The PDK used here is ASAP7 with modified .lib files: the timing, capacitance and power values were changed, while the .lef, .gds and wire RC files are unchanged. All results below are for the modified .lib, and differ from what the original PDK gives.

### src/rtl/seg7_scan_ctrl.sv
// Four-digit BCD scan controller driving one shared seven-segment decoder and active-low anodes.
// Outputs are registered with no combinational path from inputs; loads never stall and commit at the next frame boundary.
module seg7_scan_ctrl #(
  parameter int SLOT_CYC  = 100000,
  parameter int GUARD_CYC = 1000
) (
  input  logic        iCLK,
  input  logic        iRST_N,
  input  logic [15:0] iVALUE,
  input  logic        iLOAD,
  input  logic        iBLANK_LZ,
  output logic        oBUSY,
  output logic [3:0]  oBCD,
  output logic [3:0]  oAN
);

  localparam int CW = $clog2(SLOT_CYC);
  typedef logic [CW-1:0] cnt_t;
  localparam cnt_t CNT_LAST  = cnt_t'(SLOT_CYC - 1);
  localparam cnt_t CNT_GUARD = cnt_t'(GUARD_CYC);

  cnt_t        cnt, cnt_nx;
  logic [1:0]  idx, idx_nx;
  logic [15:0] disp, disp_nx, pend;
  logic        wrap, frame_end, dig_blank;

  // Digit d is a leading zero when it and every more significant nibble are zero.
  function automatic logic lz_blank(input logic [1:0] d, input logic [15:0] v);
    logic z;
    z = 1'b1;
    for (int n = 0; n < 4; n++)
      if (n >= int'(d) && v[4*n +: 4] != 4'h0) z = 1'b0;
    return (d != 2'd0) && z;
  endfunction

  always_comb begin
    wrap      = (cnt == CNT_LAST);
    cnt_nx    = wrap ? '0 : cnt + cnt_t'(1);
    idx_nx    = wrap ? idx + 2'd1 : idx;
    frame_end = wrap && (idx == 2'd3);
    disp_nx   = disp;
    if (frame_end) begin
      if (iLOAD)      disp_nx = iVALUE;
      else if (oBUSY) disp_nx = pend;
    end
    dig_blank = iBLANK_LZ && lz_blank(idx_nx, disp_nx);
  end

  // Outputs are computed from next-state values so they move on the same edge as cnt/idx.
  always_ff @(posedge iCLK or negedge iRST_N) begin
    if (!iRST_N) begin
      cnt   <= '0;
      idx   <= 2'd0;
      disp  <= 16'h0000;
      pend  <= 16'h0000;
      oBUSY <= 1'b0;
      oBCD  <= 4'h0;
      oAN   <= 4'b1111;
    end else begin
      cnt  <= cnt_nx;
      idx  <= idx_nx;
      disp <= disp_nx;
      if (frame_end) begin
        oBUSY <= 1'b0;
      end else if (iLOAD) begin
        pend  <= iVALUE;
        oBUSY <= 1'b1;
      end
      if (wrap)
        oBCD <= disp_nx[{idx_nx, 2'b00} +: 4];
      if (cnt_nx < CNT_GUARD || dig_blank)
        oAN <= 4'b1111;
      else
        oAN <= ~(4'b0001 << idx_nx);
    end
  end

endmodule

### config.mk
export PLATFORM = asap7
export DESIGN_NAME = seg7_scan_ctrl
export DESIGN_NICKNAME = d
export VERILOG_FILES = /design/src/rtl/seg7_scan_ctrl.sv
export SDC_FILE = /design/constraint.sdc
export NUM_CORES = 1
export LEC_CHECK = 0
export BUFFER_PORTS_ARGS = -buffer_cell BUFx4_ASAP7_75t_R
export CORE_MARGIN = 1
export CORE_UTILIZATION = 60
export CORNER = WC
export CTS_CLUSTER_DIAMETER = 10
export DETAILED_ROUTE_END_ITERATION = 10
export PLACE_DENSITY = 0.81
export REMOVE_ABC_BUFFERS = 1
export SYNTH_ARGS = -nofsm -noshare
export SYNTH_HDL_FRONTEND = slang
export SYNTH_SLANG_ARGS = --single-unit
export WC_NLDM_LIB_FILES = /design/modified/asap7sc7p5t_AO_RVT_SS_nldm_211120.lib /design/modified/asap7sc7p5t_INVBUF_RVT_SS_nldm_220122.lib /design/modified/asap7sc7p5t_OA_RVT_SS_nldm_211120.lib /design/modified/asap7sc7p5t_SIMPLE_RVT_SS_nldm_211120.lib /design/modified/asap7sc7p5t_SEQ_RVT_SS_nldm_220123.lib
### constraint.sdc
# times in ps, capacitances in fF
create_clock -name iCLK -period 540 [get_ports iCLK]
set_input_delay 108 -clock iCLK [delete_from_list [all_inputs] [get_ports iCLK]]
set_output_delay 108 -clock iCLK [all_outputs]
set_load 10 [all_outputs]
### asap7_excerpts/config.mk
# Some lines of asap7/config.mk
# The design's config.mk overrides what is set with ?=.
export DONT_USE_CELLS          = *x1p*_ASAP7* *xp*_ASAP7*
export DONT_USE_CELLS          += SDF* ICG*
export IO_PLACER_H             ?= M4
export IO_PLACER_V             ?= M5
export PLACE_DENSITY ?= 0.60
export MIN_ROUTING_LAYER       ?= M2
export MIN_CLK_ROUTING_LAYER   ?= M4
export MAX_ROUTING_LAYER       ?= M7
### asap7_excerpts/tech.lef
# Some lines of asap7/lef/asap7_tech_1x_201209.lef
LAYER M1
  TYPE ROUTING ;
  DIRECTION VERTICAL ;
  PITCH 0.036 ;
  WIDTH 0.018 ;
END M1
LAYER M2
  TYPE ROUTING ;
  DIRECTION HORIZONTAL ;
  WIDTH 0.018 ;
  PITCH 0.045 0.036 ;
END M2
LAYER M3
  TYPE ROUTING ;
  DIRECTION VERTICAL ;
  PITCH 0.036 ;
  WIDTH 0.018 ;
END M3
LAYER M4
  TYPE ROUTING ;
  DIRECTION HORIZONTAL ;
  PITCH 0.048 ;
  WIDTH 0.024 ;
END M4
LAYER M5
  TYPE ROUTING ;
  DIRECTION VERTICAL ;
  PITCH 0.048 ;
  WIDTH 0.024 ;
END M5
LAYER M6
  TYPE ROUTING ;
  DIRECTION HORIZONTAL ;
  PITCH 0.064 ;
  WIDTH 0.032 ;
END M6
LAYER M7
  TYPE ROUTING ;
  DIRECTION VERTICAL ;
  PITCH 0.064 ;
  WIDTH 0.032 ;
  TYPE ROUTING ;
  DIRECTION VERTICAL ;
END M7
# Some lines of asap7/lef/asap7sc7p5t_28_R_1x_220121a.lef
SITE asap7sc7p5t
  CLASS CORE ;
  SIZE 0.054 BY 0.270 ;
END asap7sc7p5t
### asap7_excerpts/setRC.tcl
# Some lines of asap7/setRC.tcl
# Resistance in kohm and capacitance in fF, per um of wire. Final timing uses extracted values instead.
set_layer_rc -layer M2 -resistance 4.62311E-02 -capacitance 1.84542E-01
set_layer_rc -layer M3 -resistance 3.63251E-02 -capacitance 1.53955E-01
set_layer_rc -layer M4 -resistance 2.03083E-02 -capacitance 1.89434E-01
set_layer_rc -layer M5 -resistance 1.93005E-02 -capacitance 1.71593E-01
set_layer_rc -layer M6 -resistance 1.18619E-02 -capacitance 1.76146E-01
set_layer_rc -layer M7 -resistance 1.25311E-02 -capacitance 1.47030E-01
set_wire_rc -signal -resistance 3.23151E-02 -capacitance 1.73323E-01
set_wire_rc -clock -resistance 5.13971E-02 -capacitance 1.44549E-01
### asap7_excerpts/modified/cells.lib
/* modified .lib (not the original values) */
/* An excerpt, not the whole library; the values are the modified ones that the flow read. It holds,
   for a selection of cell families, the type with the most total area after synthesis of run 1.
   Some cells of the worst setup path after synthesis of run 1 are included. Some of that path's
   arcs have their delay table, with only the index points near the path's slews and loads. Of an
   arc's conditions, only those that set its delay on the path are kept. The other tables are
   samples, cut to their first index points. Units and nominal conditions, the same in each file,
   are given once. Other cells, attributes and tables are omitted. */
/* /design/modified/asap7sc7p5t_AO_RVT_SS_nldm_211120.lib (modified) */
library (asap7sc7p5t_AO_RVT_SS_nldm_211120) {
  delay_model : table_lookup;
  capacitive_load_unit (1,ff);
  leakage_power_unit : "1pW";
  time_unit : "1ps";
  voltage_unit : "1V";
  nom_voltage : 0.63;
  lu_table_template (delay_template_7x7_x1) {
    variable_1 : input_net_transition;
    variable_2 : total_output_net_capacitance;
  }
  power_lut_template (power_template_7x7_x1) {
    variable_1 : input_transition_time;
    variable_2 : total_output_net_capacitance;
  }
  cell (AO21x1_ASAP7_75t_R) {
    area : 0.08748;
    leakage_power () {
      value : 989.253;
    }
    pin (Y) {
      direction : output;
      function : "(A1 * A2) + (B)";
      internal_power () {
        related_pin : "B";
        when : "(!A1 * !A2)";
        rise_power (power_template_7x7_x1) {
          index_1 ("5, 10, 20");
          index_2 ("0.72, 1.44, 2.88");
          values ( \
            "0.0726593, 0.0750429, 0.0768645", \
            "0.0705546, 0.0730304, 0.0750241", \
            "0.0666849, 0.0688755, 0.0713559" \
          );
        }
      }
    }
    pin (A1) {
      direction : input;
      capacitance : 0.524796;
      rise_capacitance : 0.524796;
      fall_capacitance : 0.517201;
    }
    pin (A2) {
      direction : input;
      capacitance : 0.538817;
      rise_capacitance : 0.538574;
      fall_capacitance : 0.538817;
    }
    pin (B) {
      direction : input;
      capacitance : 0.539724;
      rise_capacitance : 0.535848;
      fall_capacitance : 0.539724;
    }
  }
  cell (AO22x1_ASAP7_75t_R) {
    area : 0.13122;
    pin (Y) {
      direction : output;
      function : "(A1 * A2) + (B1 * B2)";
      timing () {
        related_pin : "A2";
        timing_sense : positive_unate;
        timing_type : combinational;
        when : "(A1 * !B1 * B2)";
        cell_fall (delay_template_7x7_x1) {
          index_1 ("10, 20, 40, 80");
          index_2 ("0.72, 1.44");
          values ( \
            "40.0692, 45.3111", \
            "42.5717, 47.8241", \
            "47.5551, 52.7731", \
            "55.8136, 61.3154" \
          );
        }
      }
    }
    pin (A1) {
      direction : input;
      capacitance : 0.354363;
      rise_capacitance : 0.354363;
      fall_capacitance : 0.352937;
    }
    pin (A2) {
      direction : input;
      capacitance : 0.388293;
      rise_capacitance : 0.38587;
      fall_capacitance : 0.388293;
    }
    pin (B1) {
      direction : input;
      capacitance : 0.377206;
      rise_capacitance : 0.377206;
      fall_capacitance : 0.372327;
    }
    pin (B2) {
      direction : input;
      capacitance : 0.403289;
      rise_capacitance : 0.403289;
      fall_capacitance : 0.403102;
    }
  }
}
/* /design/modified/asap7sc7p5t_INVBUF_RVT_SS_nldm_220122.lib (modified) */
library (asap7sc7p5t_INVBUF_RVT_SS_nldm_211120) {
  lu_table_template (delay_template_7x7_x1) {
    variable_1 : input_net_transition;
    variable_2 : total_output_net_capacitance;
  }
  cell (BUFx2_ASAP7_75t_R) {
    area : 0.0729;
    leakage_power () {
      value : 1395.57;
    }
    pin (Y) {
      direction : output;
      function : "A";
      timing () {
        related_pin : "A";
        timing_sense : positive_unate;
        timing_type : combinational;
        cell_rise (delay_template_7x7_x1) {
          index_1 ("5, 10, 20");
          index_2 ("1.44, 2.88, 5.76");
          values ( \
            "15.8646, 19.3081, 25.5875", \
            "17.0977, 20.5566, 26.7714", \
            "19.433, 22.8608, 29.1459" \
          );
        }
      }
    }
    pin (A) {
      direction : input;
      capacitance : 0.501435;
      rise_capacitance : 0.501435;
      fall_capacitance : 0.501311;
    }
  }
  cell (INVx1_ASAP7_75t_R) {
    area : 0.04374;
    leakage_power () {
      value : 700.086;
    }
    pin (Y) {
      direction : output;
      function : "!A";
      timing () {
        related_pin : "A";
        timing_sense : negative_unate;
        timing_type : combinational;
        cell_rise (delay_template_7x7_x1) {
          index_1 ("5, 10");
          index_2 ("0.72, 1.44");
          values ( \
            "5.96162, 8.77398", \
            "7.0233, 9.85506" \
          );
        }
      }
    }
    pin (A) {
      direction : input;
      capacitance : 0.630855;
      rise_capacitance : 0.630855;
      fall_capacitance : 0.630142;
    }
  }
}
/* /design/modified/asap7sc7p5t_OA_RVT_SS_nldm_211120.lib (modified) */
library (asap7sc7p5t_OA_RVT_SS_nldm_211120) {
  lu_table_template (delay_template_7x7_x1) {
    variable_1 : input_net_transition;
    variable_2 : total_output_net_capacitance;
  }
  cell (OAI21x1_ASAP7_75t_R) {
    area : 0.11664;
    leakage_power () {
      value : 1718.29;
    }
    pin (Y) {
      direction : output;
      function : "(!A1 * !A2) + (!B)";
      timing () {
        related_pin : "A1";
        timing_sense : negative_unate;
        timing_type : combinational;
        cell_rise (delay_template_7x7_x1) {
          index_1 ("5, 10, 20");
          index_2 ("0.72, 1.44");
          values ( \
            "8.6139, 11.2793", \
            "9.41805, 12.0708", \
            "11.1426, 13.802" \
          );
        }
      }
    }
    pin (A1) {
      direction : input;
      capacitance : 1.06937;
      rise_capacitance : 1.06937;
      fall_capacitance : 1.05922;
    }
    pin (A2) {
      direction : input;
      capacitance : 0.909342;
      rise_capacitance : 0.909342;
      fall_capacitance : 0.907399;
    }
    pin (B) {
      direction : input;
      capacitance : 1.21426;
      rise_capacitance : 1.21331;
      fall_capacitance : 1.21426;
    }
  }
}
/* /design/modified/asap7sc7p5t_SIMPLE_RVT_SS_nldm_211120.lib (modified) */
library (asap7sc7p5t_SIMPLE_RVT_SS_nldm_211120) {
  lu_table_template (delay_template_7x7_x1) {
    variable_1 : input_net_transition;
    variable_2 : total_output_net_capacitance;
  }
  power_lut_template (power_template_7x7_x1) {
    variable_1 : input_transition_time;
    variable_2 : total_output_net_capacitance;
  }
  cell (AND3x1_ASAP7_75t_R) {
    area : 0.08748;
    leakage_power () {
      value : 1477.64;
    }
    pin (Y) {
      direction : output;
      function : "(A * B * C)";
      timing () {
        related_pin : "A";
        timing_sense : positive_unate;
        timing_type : combinational;
        cell_rise (delay_template_7x7_x1) {
          index_1 ("5, 10, 20");
          index_2 ("0.72, 1.44");
          values ( \
            "19.7414, 23.3327", \
            "20.4866, 24.0567", \
            "22.1947, 25.7753" \
          );
        }
      }
    }
    pin (A) {
      direction : input;
      capacitance : 0.587075;
      rise_capacitance : 0.585339;
      fall_capacitance : 0.587075;
    }
    pin (B) {
      direction : input;
      capacitance : 0.546912;
      rise_capacitance : 0.546912;
      fall_capacitance : 0.537123;
    }
    pin (C) {
      direction : input;
      capacitance : 0.546067;
      rise_capacitance : 0.546067;
      fall_capacitance : 0.534386;
    }
  }
  cell (NAND2x1_ASAP7_75t_R) {
    area : 0.08748;
    leakage_power () {
      value : 611.94;
    }
    pin (Y) {
      direction : output;
      function : "(!A) + (!B)";
    }
    pin (A) {
      direction : input;
      capacitance : 0.786164;
      rise_capacitance : 0.786164;
      fall_capacitance : 0.758557;
    }
    pin (B) {
      direction : input;
      capacitance : 0.785777;
      rise_capacitance : 0.785699;
      fall_capacitance : 0.785777;
    }
  }
  cell (NAND3x2_ASAP7_75t_R) {
    area : 0.2916;
    pin (Y) {
      direction : output;
      function : "(!A) + (!B) + (!C)";
      timing () {
        related_pin : "C";
        timing_sense : negative_unate;
        timing_type : combinational;
        cell_rise (delay_template_7x7_x1) {
          index_1 ("20, 40, 80");
          index_2 ("1.44, 2.88");
          values ( \
            "19.2141, 22.9555", \
            "24.7628, 28.409", \
            "33.7856, 38.5164" \
          );
        }
      }
    }
    pin (A) {
      direction : input;
      capacitance : 2.09715;
      rise_capacitance : 2.09456;
      fall_capacitance : 2.09715;
    }
    pin (B) {
      direction : input;
      capacitance : 2.04788;
      rise_capacitance : 2.04788;
      fall_capacitance : 1.97396;
    }
    pin (C) {
      direction : input;
      capacitance : 1.87533;
      rise_capacitance : 1.87533;
      fall_capacitance : 1.788;
    }
  }
  cell (NOR2x1_ASAP7_75t_R) {
    area : 0.08748;
    leakage_power () {
      value : 1109.07;
    }
    pin (Y) {
      direction : output;
      function : "(!A * !B)";
      timing () {
        related_pin : "A";
        timing_sense : negative_unate;
        timing_type : combinational;
        cell_rise (delay_template_7x7_x1) {
          index_1 ("5, 10");
          index_2 ("0.72, 1.44, 2.88");
          values ( \
            "14.363, 19.1526, 28.6273", \
            "16.0441, 20.8692, 30.3828" \
          );
        }
      }
      internal_power () {
        related_pin : "B";
        rise_power (power_template_7x7_x1) {
          index_1 ("5, 10, 20");
          index_2 ("0.72, 1.44");
          values ( \
            "0.136088, 0.138068", \
            "0.132439, 0.134815", \
            "0.129496, 0.131428" \
          );
        }
      }
    }
    pin (A) {
      direction : input;
      capacitance : 0.855587;
      rise_capacitance : 0.830914;
      fall_capacitance : 0.855587;
    }
    pin (B) {
      direction : input;
      capacitance : 0.869645;
      rise_capacitance : 0.869645;
      fall_capacitance : 0.868077;
    }
  }
  cell (OR2x2_ASAP7_75t_R) {
    area : 0.08748;
    pin (Y) {
      direction : output;
      function : "(A) + (B)";
      timing () {
        related_pin : "B";
        timing_sense : positive_unate;
        timing_type : combinational;
        cell_fall (delay_template_7x7_x1) {
          index_1 ("20, 40");
          index_2 ("2.88, 5.76, 11.52");
          values ( \
            "25.5369, 30.5315, 39.282", \
            "29.1329, 34.101, 42.8035" \
          );
        }
      }
    }
    pin (A) {
      direction : input;
      capacitance : 0.41627;
      rise_capacitance : 0.408886;
      fall_capacitance : 0.41627;
    }
    pin (B) {
      direction : input;
      capacitance : 0.428402;
      rise_capacitance : 0.428402;
      fall_capacitance : 0.427517;
    }
  }
  cell (OR3x1_ASAP7_75t_R) {
    area : 0.08748;
    leakage_power () {
      value : 672.974;
    }
    pin (Y) {
      direction : output;
      function : "(A) + (B) + (C)";
    }
    pin (A) {
      direction : input;
      capacitance : 0.483278;
      rise_capacitance : 0.483278;
      fall_capacitance : 0.482626;
    }
    pin (B) {
      direction : input;
      capacitance : 0.449595;
      rise_capacitance : 0.443792;
      fall_capacitance : 0.449595;
    }
    pin (C) {
      direction : input;
      capacitance : 0.450053;
      rise_capacitance : 0.442191;
      fall_capacitance : 0.450053;
    }
  }
  cell (OR4x1_ASAP7_75t_R) {
    area : 0.10206;
    pin (Y) {
      direction : output;
      function : "(A) + (B) + (C) + (D)";
      timing () {
        related_pin : "D";
        timing_sense : positive_unate;
        timing_type : combinational;
        cell_fall (delay_template_7x7_x1) {
          index_1 ("40, 80");
          index_2 ("0.72, 1.44, 2.88");
          values ( \
            "36.4772, 40.1459, 45.9965", \
            "39.6569, 43.3723, 49.2442" \
          );
        }
      }
    }
    pin (A) {
      direction : input;
      capacitance : 0.487509;
      rise_capacitance : 0.487509;
      fall_capacitance : 0.48503;
    }
    pin (B) {
      direction : input;
      capacitance : 0.448694;
      rise_capacitance : 0.443063;
      fall_capacitance : 0.448694;
    }
    pin (C) {
      direction : input;
      capacitance : 0.445151;
      rise_capacitance : 0.438193;
      fall_capacitance : 0.445151;
    }
    pin (D) {
      direction : input;
      capacitance : 0.461952;
      rise_capacitance : 0.453456;
      fall_capacitance : 0.461952;
    }
  }
  cell (TIEHIx1_ASAP7_75t_R) {
    area : 0.04374;
    leakage_power () {
      value : 1.06081;
    }
    pin (H) {
      direction : output;
      function : "1";
    }
  }
  cell (XOR2x2_ASAP7_75t_R) {
    area : 0.16038;
    leakage_power () {
      value : 1843.26;
    }
    pin (Y) {
      direction : output;
      function : "(A * !B) + (!A * B)";
      timing () {
        related_pin : "A";
        timing_sense : positive_unate;
        timing_type : combinational;
        when : "!B";
        cell_rise (delay_template_7x7_x1) {
          index_1 ("5, 10");
          index_2 ("1.44, 2.88, 5.76");
          values ( \
            "29.4809, 34.93, 44.3187", \
            "30.7808, 36.2183, 45.6004" \
          );
        }
      }
    }
    pin (A) {
      direction : input;
      capacitance : 0.999761;
      rise_capacitance : 0.924538;
      fall_capacitance : 0.999761;
    }
    pin (B) {
      direction : input;
      capacitance : 1.06336;
      rise_capacitance : 1.06336;
      fall_capacitance : 1.05392;
    }
  }
}
/* /design/modified/asap7sc7p5t_SEQ_RVT_SS_nldm_220123.lib (modified) */
library (asap7sc7p5t_SEQ_RVT_SS_nldm_220123) {
  lu_table_template (delay_template_7x7) {
    variable_1 : input_net_transition;
    variable_2 : total_output_net_capacitance;
  }
  power_lut_template (passive_power_template_7x1) {
    variable_1 : input_transition_time;
  }
  cell (DFFASRHQNx1_ASAP7_75t_R) {
    area : 0.37908;
    leakage_power () {
      value : 2162.37;
    }
    pin (QN) {
      direction : output;
      function : "IQN";
      timing () {
        related_pin : "CLK";
        timing_sense : non_unate;
        timing_type : rising_edge;
        cell_fall (delay_template_7x7) {
          index_1 ("5, 10");
          index_2 ("2.88, 5.76, 11.52");
          values ( \
            "109.089, 130.666, 164.966", \
            "111.038, 132.6, 166.937" \
          );
        }
      }
    }
    pin (CLK) {
      direction : input;
      capacitance : 0.373225;
      rise_capacitance : 0.373225;
      fall_capacitance : 0.372721;
      internal_power () {
        when : "(!D * !RESETN * !SETN * !QN)";
        rise_power (passive_power_template_7x1) {
          index_1 ("5, 10");
          values ( \
            "0.233495, 0.231766" \
          );
        }
      }
    }
    pin (D) {
      direction : input;
      capacitance : 0.453917;
      rise_capacitance : 0.453917;
      fall_capacitance : 0.448656;
    }
    pin (RESETN) {
      direction : input;
      capacitance : 0.605461;
      rise_capacitance : 0.605461;
      fall_capacitance : 0.602917;
    }
    pin (SETN) {
      direction : input;
      capacitance : 0.882713;
      rise_capacitance : 0.882713;
      fall_capacitance : 0.882274;
    }
    ff (IQN,IQNN) {
      clear : "!SETN";
      clocked_on : "CLK";
      next_state : "!D";
      preset : "!RESETN";
    }
  }
}
(results with the modified .lib)
## Yosys cells after proc, flatten, opt, wreduce, memory -nomap -nowiden

Cells that the tools add are included.

- Logic and storage cells: 45
- Register bits after elaboration: 60
- Input port bits: 20

- Equal/unequal tests: 2
- Shifts and indexed selects: 2
- Reductions and logical operators: 14
- Bitwise operators: 2
- Add/subtract/negate cells: 2
- Multiplexer cells: 12
- Magnitude comparators: 4

Operators by type and width:

| operator | number |
|---|---|
| 16-bit two-way mux | 3 |
| 17-bit by 1-bit adder with 17-bit output (second input constant) | 1 |
| 17-bit equality test (second input constant) | 1 |
| 17-bit by 10-bit < comparator with 1-bit output (second input constant) | 1 |
| 17-bit two-way mux | 1 |
| 4-bit nonzero test | 4 |
| 16-bit by 5-bit variable part select with 4-bit output | 1 |
| 1-bit logical AND | 6 |
| 1-bit two-way mux | 6 |
| 1-bit by 2-bit >= comparator with 1-bit output (first input constant) | 2 |
| 4-bit two-way mux | 1 |
| 4-bit inverter | 1 |
| 2-bit nonzero test | 2 |
| 1-bit by 2-bit left shift with 4-bit output (first input constant) | 1 |
| 2-bit by 1-bit adder with 2-bit output (second input constant) | 1 |
| 2-bit equality test (second input constant) | 1 |
| 2-bit >= comparator (first input constant) | 1 |
| 2-bit two-way mux | 1 |
| 2-bit AND reduction | 1 |
| 1-bit logical OR | 1 |
| 1-bit inverter | 1 |

## Logic depth before layout (Yosys ltp)

Gate-level depths: netlist of run 1.

- Depth in word-level cells: 13
- Depth in mapped cells: 10

## Worst setup path after synthesis of run 1

OpenSTA, ideal clock, no wires.

- Kind: register to register
- Start: register cnt[0]
- End: register oAN[2]
- Path slack: 86.2 ps
- Setup time: 37.9 ps
- Cell stages (with the launch flop): 9
- Data arrival time: 415.9 ps
- Data required time: 502.1 ps
- Cells stage by stage: DFFASRHQNx1 > OR4x1 > OR2x2 > OR4x1 > AO22x1 > AO21x2 > OR5x1 > AO21x2 > NAND3x2

- Elaborated cells between the ends (all ways): 28
- Classes of those cells: add/sub (1); order compare (4); eq/ne (1); shift (1); mux (8); bitwise (1); reduce/logical (12)

RTL lines:

| element | line | text |
|---|---|---|
| start, declared | 22 | `cnt_t cnt, cnt_nx;` |
| start signal, assigned | 60 | `cnt <= cnt_nx;` |
| 17-bit equality test | 37 | `wrap = (cnt == CNT_LAST);` |
| 1-bit logical AND | 40 | `frame_end = wrap && (idx == 2'd3);` |
| 16-bit two-way mux | 42 | `if (frame_end) begin` |
| via disp_nx[12] | 24 | `logic [15:0] disp, disp_nx, pend;` |
| 4-bit nonzero test | 32 | `if (n >= int'(d) && v[4*n +: 4] != 4'h0) z = 1'b0;` |
| 1-bit two-way mux | 32 |  |
| 1-bit logical AND | 33 | `return (d != 2'd0) && z;` |
| 1-bit logical AND | 46 | `dig_blank = iBLANK_LZ && lz_blank(idx_nx, disp_nx);` |
| 1-bit logical OR | 71 | `if (cnt_nx < CNT_GUARD \|\| dig_blank)` |
| 4-bit two-way mux | 71 |  |
| end signal, assigned | 74 | `oAN <= ~(4'b0001 << idx_nx);` |
| end, declared | 14 | `output logic [3:0] oAN` |

The timed path passes the listed nets, and every way through them passes these cells.
A chain may end at the register's enable or synchronous reset.

## Final worst setup path of run 1

- Start: register cnt[0]
- End: register oAN[2]

- Elaborated cells between the ends (all ways): 28
- Classes of those cells: add/sub (1); order compare (4); eq/ne (1); shift (1); mux (8); bitwise (1); reduce/logical (12)

RTL lines:

| element | line |
|---|---|
| 17-bit equality test | 37 |
| 1-bit logical AND | 40 |
| 16-bit two-way mux | 42 |
| via disp_nx[4] | 24 |
| 4-bit nonzero test | 32 |
| 1-bit logical AND | 32 |
| 1-bit two-way mux (3 in series) | 32 |
| 1-bit logical AND | 33 |
| 1-bit logical AND | 46 |
| 1-bit logical OR | 71 |
| 4-bit two-way mux | 71 |

The timed path passes the listed nets, and every way through them passes these cells.

## Use of the excerpt's cells after synthesis of run 1

Cells by type:

| cell | number | total area (um^2) |
|---|---|---|
| DFFASRHQNx1 | 60 | 22.745 |
| AO21x1 | 23 | 2.012 |
| NOR2x1 | 22 | 1.925 |
| OAI21x1 | 14 | 1.633 |
| INVx1 | 36 | 1.575 |
| OR3x1 | 17 | 1.487 |
| AND3x1 | 16 | 1.400 |
| NAND2x1 | 16 | 1.400 |
| BUFx2 | 18 | 1.312 |
| XOR2x2 | 7 | 1.123 |
| AO22x1 | 5 | 0.656 |
| OR2x2 | 6 | 0.525 |
| OR4x1 | 4 | 0.408 |
| NAND3x2 | 1 | 0.292 |
| TIEHIx1 | 1 | 0.044 |
| types not in the excerpt (19) | 84 | 10.016 |
| all cells | 330 | 48.551 |

## Slew, load and delay along the worst setup path after synthesis of run 1

OpenSTA, ideal clock, no wires.

- Kind: register to register
- Launch clock arrival: 0.0 ps

Arcs:

| cell | arc | edge in and out | slew at the input (ps) | output load (fF) | arc delay (ps) |
|---|---|---|---|---|---|
| DFFASRHQNx1 | CLK -> QN | rise -> fall | 0.0 | 3.32 | 110.5 |
| OR4x1 | D -> Y | fall -> fall | 67.5 | 2.35 | 46.1 |
| OR2x2 | B -> Y | fall -> fall | 22.9 | 2.91 | 26.1 |
| OR4x1 | A -> Y | fall -> fall | 15.2 | 2.72 | 38.8 |
| AO22x1 | A2 -> Y | fall -> fall | 24.7 | 0.54 | 42.4 |
| AO21x2 | B -> Y | fall -> fall | 16.7 | 0.83 | 40.6 |
| OR5x1 | B -> Y | fall -> fall | 15.6 | 0.54 | 36.9 |
| AO21x2 | B -> Y | fall -> fall | 14.0 | 4.73 | 53.7 |
| NAND3x2 | C -> Y | fall -> rise | 35.2 | 0.45 | 20.9 |

- Data arrival time: 415.9 ps
- Data required time: 502.1 ps
- Path slack: 86.2 ps

(results with the modified .lib)
==> run_results.csv, run 1 <==
group,metric,value,unit
sta,fin_tns_setup,0,ps
synth,synth_top_area_share,46.8,%
sta,finalHoldViolations,0,
global_routing,overflow,0,
placement,place_congestion,0.587,
floorplanning,num_io_pins,29,
setup_path,crit_path_end_kind,"register",
setup_path,arrival,514,ps
route,drc,0,
clocking,clockBufferDepth,2,
cells_and_area,drive_above_1_share,25.4,%
hold_path,hp-class,"input pin to async pin",
floorplanning,rows,33,
cells_and_area,antenna_cells,0,
clocking,cts_setup_buffers,0,
synth,netlist_area,48.6,µm²
sta,skew,6.45,ps
sta,setup_ws,51.6,ps
global_routing,grt_pass1_wl,1480,µm
synth,syn_avg_cell_area,0.147,µm²
placement,dp_slack,62.0,ps
floorplanning,die_width,11.0,µm
run_status,status,"complete, no violations",
power,p_total,0.174,mW
placement,portBuffers,28,
setup_path,critical_path_class,"register to register",
synth,synth_area_leaders,"DFFASRHQNx1, AO21x1, NOR2x1, OAI21x1, INVx1",
synth,yosysSeqAreaShare,46.8,%
power,p_leak,416,nW
flow_run,drv_cap,0,
cells_and_area,register_area,22.7,µm²
sta,worst_pin_slew,138,ps
sta,hold_slack,50.4,ps
global_routing,grt_usage,9.58,%
sta,slew_violations,0,
route,vias,3439,
cells_and_area,multi_input_area,22.6,µm²
synth,ys_async_sr_fraction,100,%
clocking,htreeDepth,3,
power,peakVddDrop,0.977,mV
synth,ys_types,34,
setup_path,cp_max_fo,23,
route,viasPerCell,7.05,
global_routing,grt_pass1_vias,3119,
global_routing,grt_max_degree,61,
placement,dp_cells,472,
synth,yosysTopAreaCell,"DFFASRHQNx1",
synth,yosysWarnings,1,
sta,timing.slew.headroom,56.9,%
route,drt_iter0_drc,101,
clocking,post_cts_resized,0,
floorplanning,coreArea,79.9,µm²
sta,fin_crit,488,ps
setup_path,startpoint_type,"register",
synth,synth_seq_cells,60,
sta,rsz0062_at_grt,"no",
sta,fin_crit_sh,90.5,%
clocking,clock-sinks,60,
setup_path,rrSetupSlack,52,ps
route,wl_per_cell,1.90,µm
setup_path,reg2reg_to,"oAN[2]",
clocking,cts_tree,"built",
synth,yosysMostFrequentCell,"DFFASRHQNx1",
placement,detailed_place_hpwl,681,µm
route,ant_nets,0,
cells_and_area,area_delta_synth_final,16.5,%
synth,ys.flop_type,"DFFASRHQNx1",
synth,synth_cells,330,
cells_and_area,fin_cells,488,
cells_and_area,nets,437,
clocking,cts-hold-fix-buffers,0,
route,wirelength,926,µm
clocking,clk_latency,57,ps
clocking,clk_pin_slew,30,ps
route,drt_pass1_iterations,2,
floorplanning,start_util,60.8,%
setup_path,worstPathRequired,566,ps
clocking,cts-root-buf,"BUFx2",
floorplanning,die_h,11.0,µm
sta,setup_viol,0,
cells_and_area,num-fill-cells,419,
synth,yosys-top-cells-count,"DFFASRHQNx1, INVx1, AO21x1, NOR2x1, BUFx2",
floorplanning,fp.dieArea,121,µm²
setup_path,r2r_start,"cnt[0]",
power,power_density,3080,nW/µm²
setup_path,r2r_cells,9,
clocking,cts-buffers-inserted,9,
sta,fmax,2.05,GHz
-- kinds of logic (layout without fill, tap and decap cells) --
| logic type | count (synthesis) | after routing | share of synthesized area (%) |
|---|---|---|---|
| DFF | 60 | 60 | 46.8 |
| other | 1 | 60 | 0.0901 |
| xor gates and xnor gates | 9 | 9 | 2.97 |
| buffers and inverters | 57 | 90 | 6.61 |
| AOI/OAI and AO/OA | 92 | 92 | 21.6 |
| and+or+nand+nor | 111 | 111 | 21.9 |
-- layout by cell type (no fill, tap or decap), drive strengths merged, types with 14 or more instances in the layout --
cell type  instances
NOR2              22
OAI21             14
INV               39
DFFASRHQN         60
BUF               51
TIEHI             60
OR3               17
AO21              25
NAND2             19
AND3              16
-- final cells by class --
type | count | share of cell area, %
sequential | 60 | 40.2
multi-input combinational | 212 | 39.9
timing repair buffer | 38 | 6.34
tie | 60 | 4.64
tap | 66 | 3.40
inverter | 36 | 2.78
clock buffer | 13 | 2.40
clock inverter | 3 | 0.309
-- state kept, by name, summed over array words and instances, names as in the netlist --
register  count
cnt          17
disp         16
idx           2
oAN           4
oBCD          4
oBUSY         1
pend         16
-- power breakdown --
group,total (mW),internal (mW),switching [mW],leakage [nW]
clock network,0.0710,0.0373,0.0337,18.1
logic,0.0172,0.00669,0.0102,322
registers,0.0860,0.0841,0.00179,75.7
total,0.174,0.128,0.0457,416
-- worst max path at each step --
stage	start	endpoint	cells after the start
2_1_floorplan	idx[0]	oAN[2]	7
3_3_place_gp	cnt[0]	oAN[2]	9
3_5_place_dp	cnt[0]	oAN[2]	9
4_1_cts	cnt[0]	oAN[2]	9
5_1_grt	cnt[0]	oAN[2]	9
6_report	cnt[0]	oAN[2]	9
-- per-stage QoR --
step	cell area, µm²	utilization [%]
2_1_floorplan	49.5	-
3_3_place_gp	55.0	68.9
3_5_place_dp	55.0	68.9
4_1_cts	56.5	70.8
5_1_grt	56.5	70.8
6_report	56.5	70.8
-- critical path: stages (launching register included) --
cell         delay [ps]
DFFASRHQNx1         125
OR4x1                48
OR2x2                28
OR4x1                32
BUFx2                43
NOR2x1               38
OAI21x1              15
OR5x1                43
AO21x2               54
NAND3x2              23
-- routing by layer --
layer / share of wire, % / wire (µm) / GRT usage (%) / vias to the layer above
M1: - / - / - / 1257
M4: 11 / 105 / 2.28 / 26
M2: 36 / 332 / 22.9 / 1906
M7: 0 / 0 / 0 / -
M5: 3.0 / 28 / 3.40 / 0
M6: 0 / 0 / 0 / 0
M3: 49 / 458 / 18.6 / 250
Note: power is estimated with default switching activity, not from simulation.
==> run 2: changes to the inputs <==
--- a/config.mk
+++ b/config.mk
@@ -5,13 +5,14 @@
 export SDC_FILE = /design/constraint.sdc
 export NUM_CORES = 1
 export LEC_CHECK = 0
+export ABC_AREA = 0
 export BUFFER_PORTS_ARGS = -buffer_cell BUFx4_ASAP7_75t_R
 export CORE_MARGIN = 1
-export CORE_UTILIZATION = 60
+export CORE_UTILIZATION = 54
 export CORNER = WC
 export CTS_CLUSTER_DIAMETER = 10
 export DETAILED_ROUTE_END_ITERATION = 10
-export PLACE_DENSITY = 0.81
+export PLACE_DENSITY = 0.78
 export REMOVE_ABC_BUFFERS = 1
 export SYNTH_ARGS = -nofsm -noshare
 export SYNTH_HDL_FRONTEND = slang
==> constraint.sdc (replaced) <==
# times in ps, capacitances in fF
create_clock -name iCLK -period 410 [get_ports iCLK]
set_input_delay 82 -clock iCLK [delete_from_list [all_inputs] [get_ports iCLK]]
set_output_delay 82 -clock iCLK [all_outputs]
set_load 10 [all_outputs]
(results with the modified .lib)
==> run_results.csv, run 2 (same netlist as run 1, synthesis figures left out) <==
group,metric,value,unit
route,top_layer_used,"M5",
global_routing,grt_pass1_wl,1620,µm
route,viasPerCell,6.70,
power,p_leak,516,nW
clocking,htreeDepth,3,
sta,worst_pin_slew,139,ps
floorplanning,start_util,56.0,%
cells_and_area,final_cell_mix,"BUFx2, DFFASRHQNx1, TIEHIx1",
floorplanning,rows,34,
sta,finalHoldViolations,0,
cells_and_area,mostFrequentLayoutCell,"BUFx2",
setup_path,arrival,448,ps
sta,skew,5.41,ps
sta,rsz0062_at_grt,"yes",
clocking,clockBufferDepth,2,
sta,setup_ws,-16.4,ps
power,p_clk_share,33.7,%
power,p_sw,0.0547,mW
setup_path,critical_path_class,"register to register",
clocking,clock-sinks,60,
power,power_density,3350,nW/µm²
cells_and_area,num-fill-cells,452,
placement,detailed_place_hpwl,755,µm
clocking,cts-root-buf,"BUFx2",
floorplanning,die_h,11.5,µm
floorplanning,num_io_pins,29,
clocking,cts-buffers-inserted,9,
cells_and_area,top_register,"cnt",
sta,timing.slew.headroom,56.5,%
route,drt_pass1_iterations,4,
cells_and_area,final_area,61.7,µm²
cells_and_area,nets,507,
power,p_comb_share,11.4,%
power,peakVddDrop,1.27,mV
sta,hold_slack,31.2,ps
route,wirelength,986,µm
clocking,cts_tree,"built",
placement,portBuffers,28,
power,p_sw_share,26.5,%
cells_and_area,drive_above_1_share,36.3,%
route,wl_per_cell,1.77,µm
run_status,violations,"negative setup slack",
sta,fin_tns_setup,-53.4,ps
sta,setup_viol,4,
setup_path,worstPathRequired,432,ps
cells_and_area,register_area,22.7,µm²
route,wl_m2,351,µm
global_routing,grt_max_degree,61,
route,wl_m3,500,µm
setup_path,startpoint_type,"register",
placement,place_congestion,0.606,
power,seq_power_share,54.9,%
route,ant_nets,0,
floorplanning,die_width,11.5,µm
route,drt_iter0_drc,58,
setup_path,r2r_cells,8,
global_routing,overflow,0,
cells_and_area,multi_input_area,22.7,µm²
setup_path,cp_max_fo,3,
sta,slew_violations,0,
power,power.internal,0.151,mW
clocking,clk_latency,55,ps
setup_path,crit_path_end_kind,"register",
flow_run,drv_cap,0,
route,vias,3725,
cells_and_area,area_delta_synth_final,27.1,%
sta,fin_crit,426,ps
cells_and_area,top_regs,"cnt x17, disp x16, pend x16",
global_routing,grt_pass1_vias,3466,
floorplanning,fp.dieArea,132,µm²
sta,fmax,2.35,GHz
route,dr_wl_m4,111,µm
sta,fin_crit_sh,104,%
run_status,status,"finished, violations left",
cells_and_area,largest_register_ffs,17,
clocking,clk_pin_slew,24,ps
hold_path,hp-class,"input pin to async pin",
floorplanning,coreArea,86.8,µm²
route,drc,0,
global_routing,grt_usage,9.43,%
cells_and_area,antenna_cells,0,
placement,placed_area,59.1,µm²
run 2: changes by cell type in the layout (fill, tap and decap cells not counted), sizes merged:
| cell | before | now |
|---|---|---|
| INV | 39 | 36 |
| BUF | 51 | 120 |
run 2: worst paths after layout:
check	start	to	slack, ps
setup / recovery	cnt[3]	oAN[3]	-16
hold / removal	iRST_N	cnt[13]	31
setup reg to reg	cnt[3]	oAN[3]	-16
hold reg to reg	disp[14]	disp[14]	86
max in group asynchronous	iRST_N	oAN[1]	302
min in group iCLK	iVALUE[15]	pend[15]	41
run 2: stage by stage:
stage               power (mW)  setup WS [ps]  utilization (%)  std cells
global route             0.212          -23.9             71.1        556
detailed placement       0.139          -20.3             68.2        527
global placement         0.139          -14.5             68.2        527
CTS                      0.206          -13.3             70.2        547
floorplan                0.128           -115                -        368
finish                   0.207          -16.4             71.1        556
run 2: power groups by stage:
stage / clock network [mW] / registers [mW] / logic, mW
final: 0.0695 / 0.113 / 0.0236
after global placement: 0 / 0.116 / 0.0232
after floorplan: 0 / 0.115 / 0.0127
after detailed placement: 0 / 0.116 / 0.0234
after CTS: 0.0694 / 0.113 / 0.0235
after global routing: 0.0736 / 0.113 / 0.0253
run 2: repair_timing:
| item | in CTS | in global routing |
|---|---|---|
| resized for setup | 10 | 6 |
| hold buffers | 0 | 0 |
| setup buffers | 8 | 9 |
| pin swaps | 15 | 10 |
| setup endpoints to repair | 6 | 6 |
run 2: worst max-delay path, stage by stage (launching register included):
cell and delay, ps:
DFFASRHQNx1 99, OR4x1 42, OR2x2 24, OR4x1 32, AO22x1 41, AO21x2 43, OR5x1 39, AO21x2 58
NAND2x2 16
run 2: cell type report:
cell class | count | area share, %
clock buffers | 12 | 1.58
repair buffers | 108 | 14.8
well taps | 68 | 3.21
flip-flops and latches | 60 | 36.9
multi-input cells | 212 | 36.7
inverters | 36 | 2.55
tie cells | 60 | 4.25
run 2: per-layer routing:
layer | up-vias | GRT usage, %
M1 | 1393 | -
M2 | 2042 | 22.2
M3 | 263 | 18.9
M4 | 27 | 2.31
M5 | 0 | 2.67
M6 | 0 | 0
M7 | - | 0
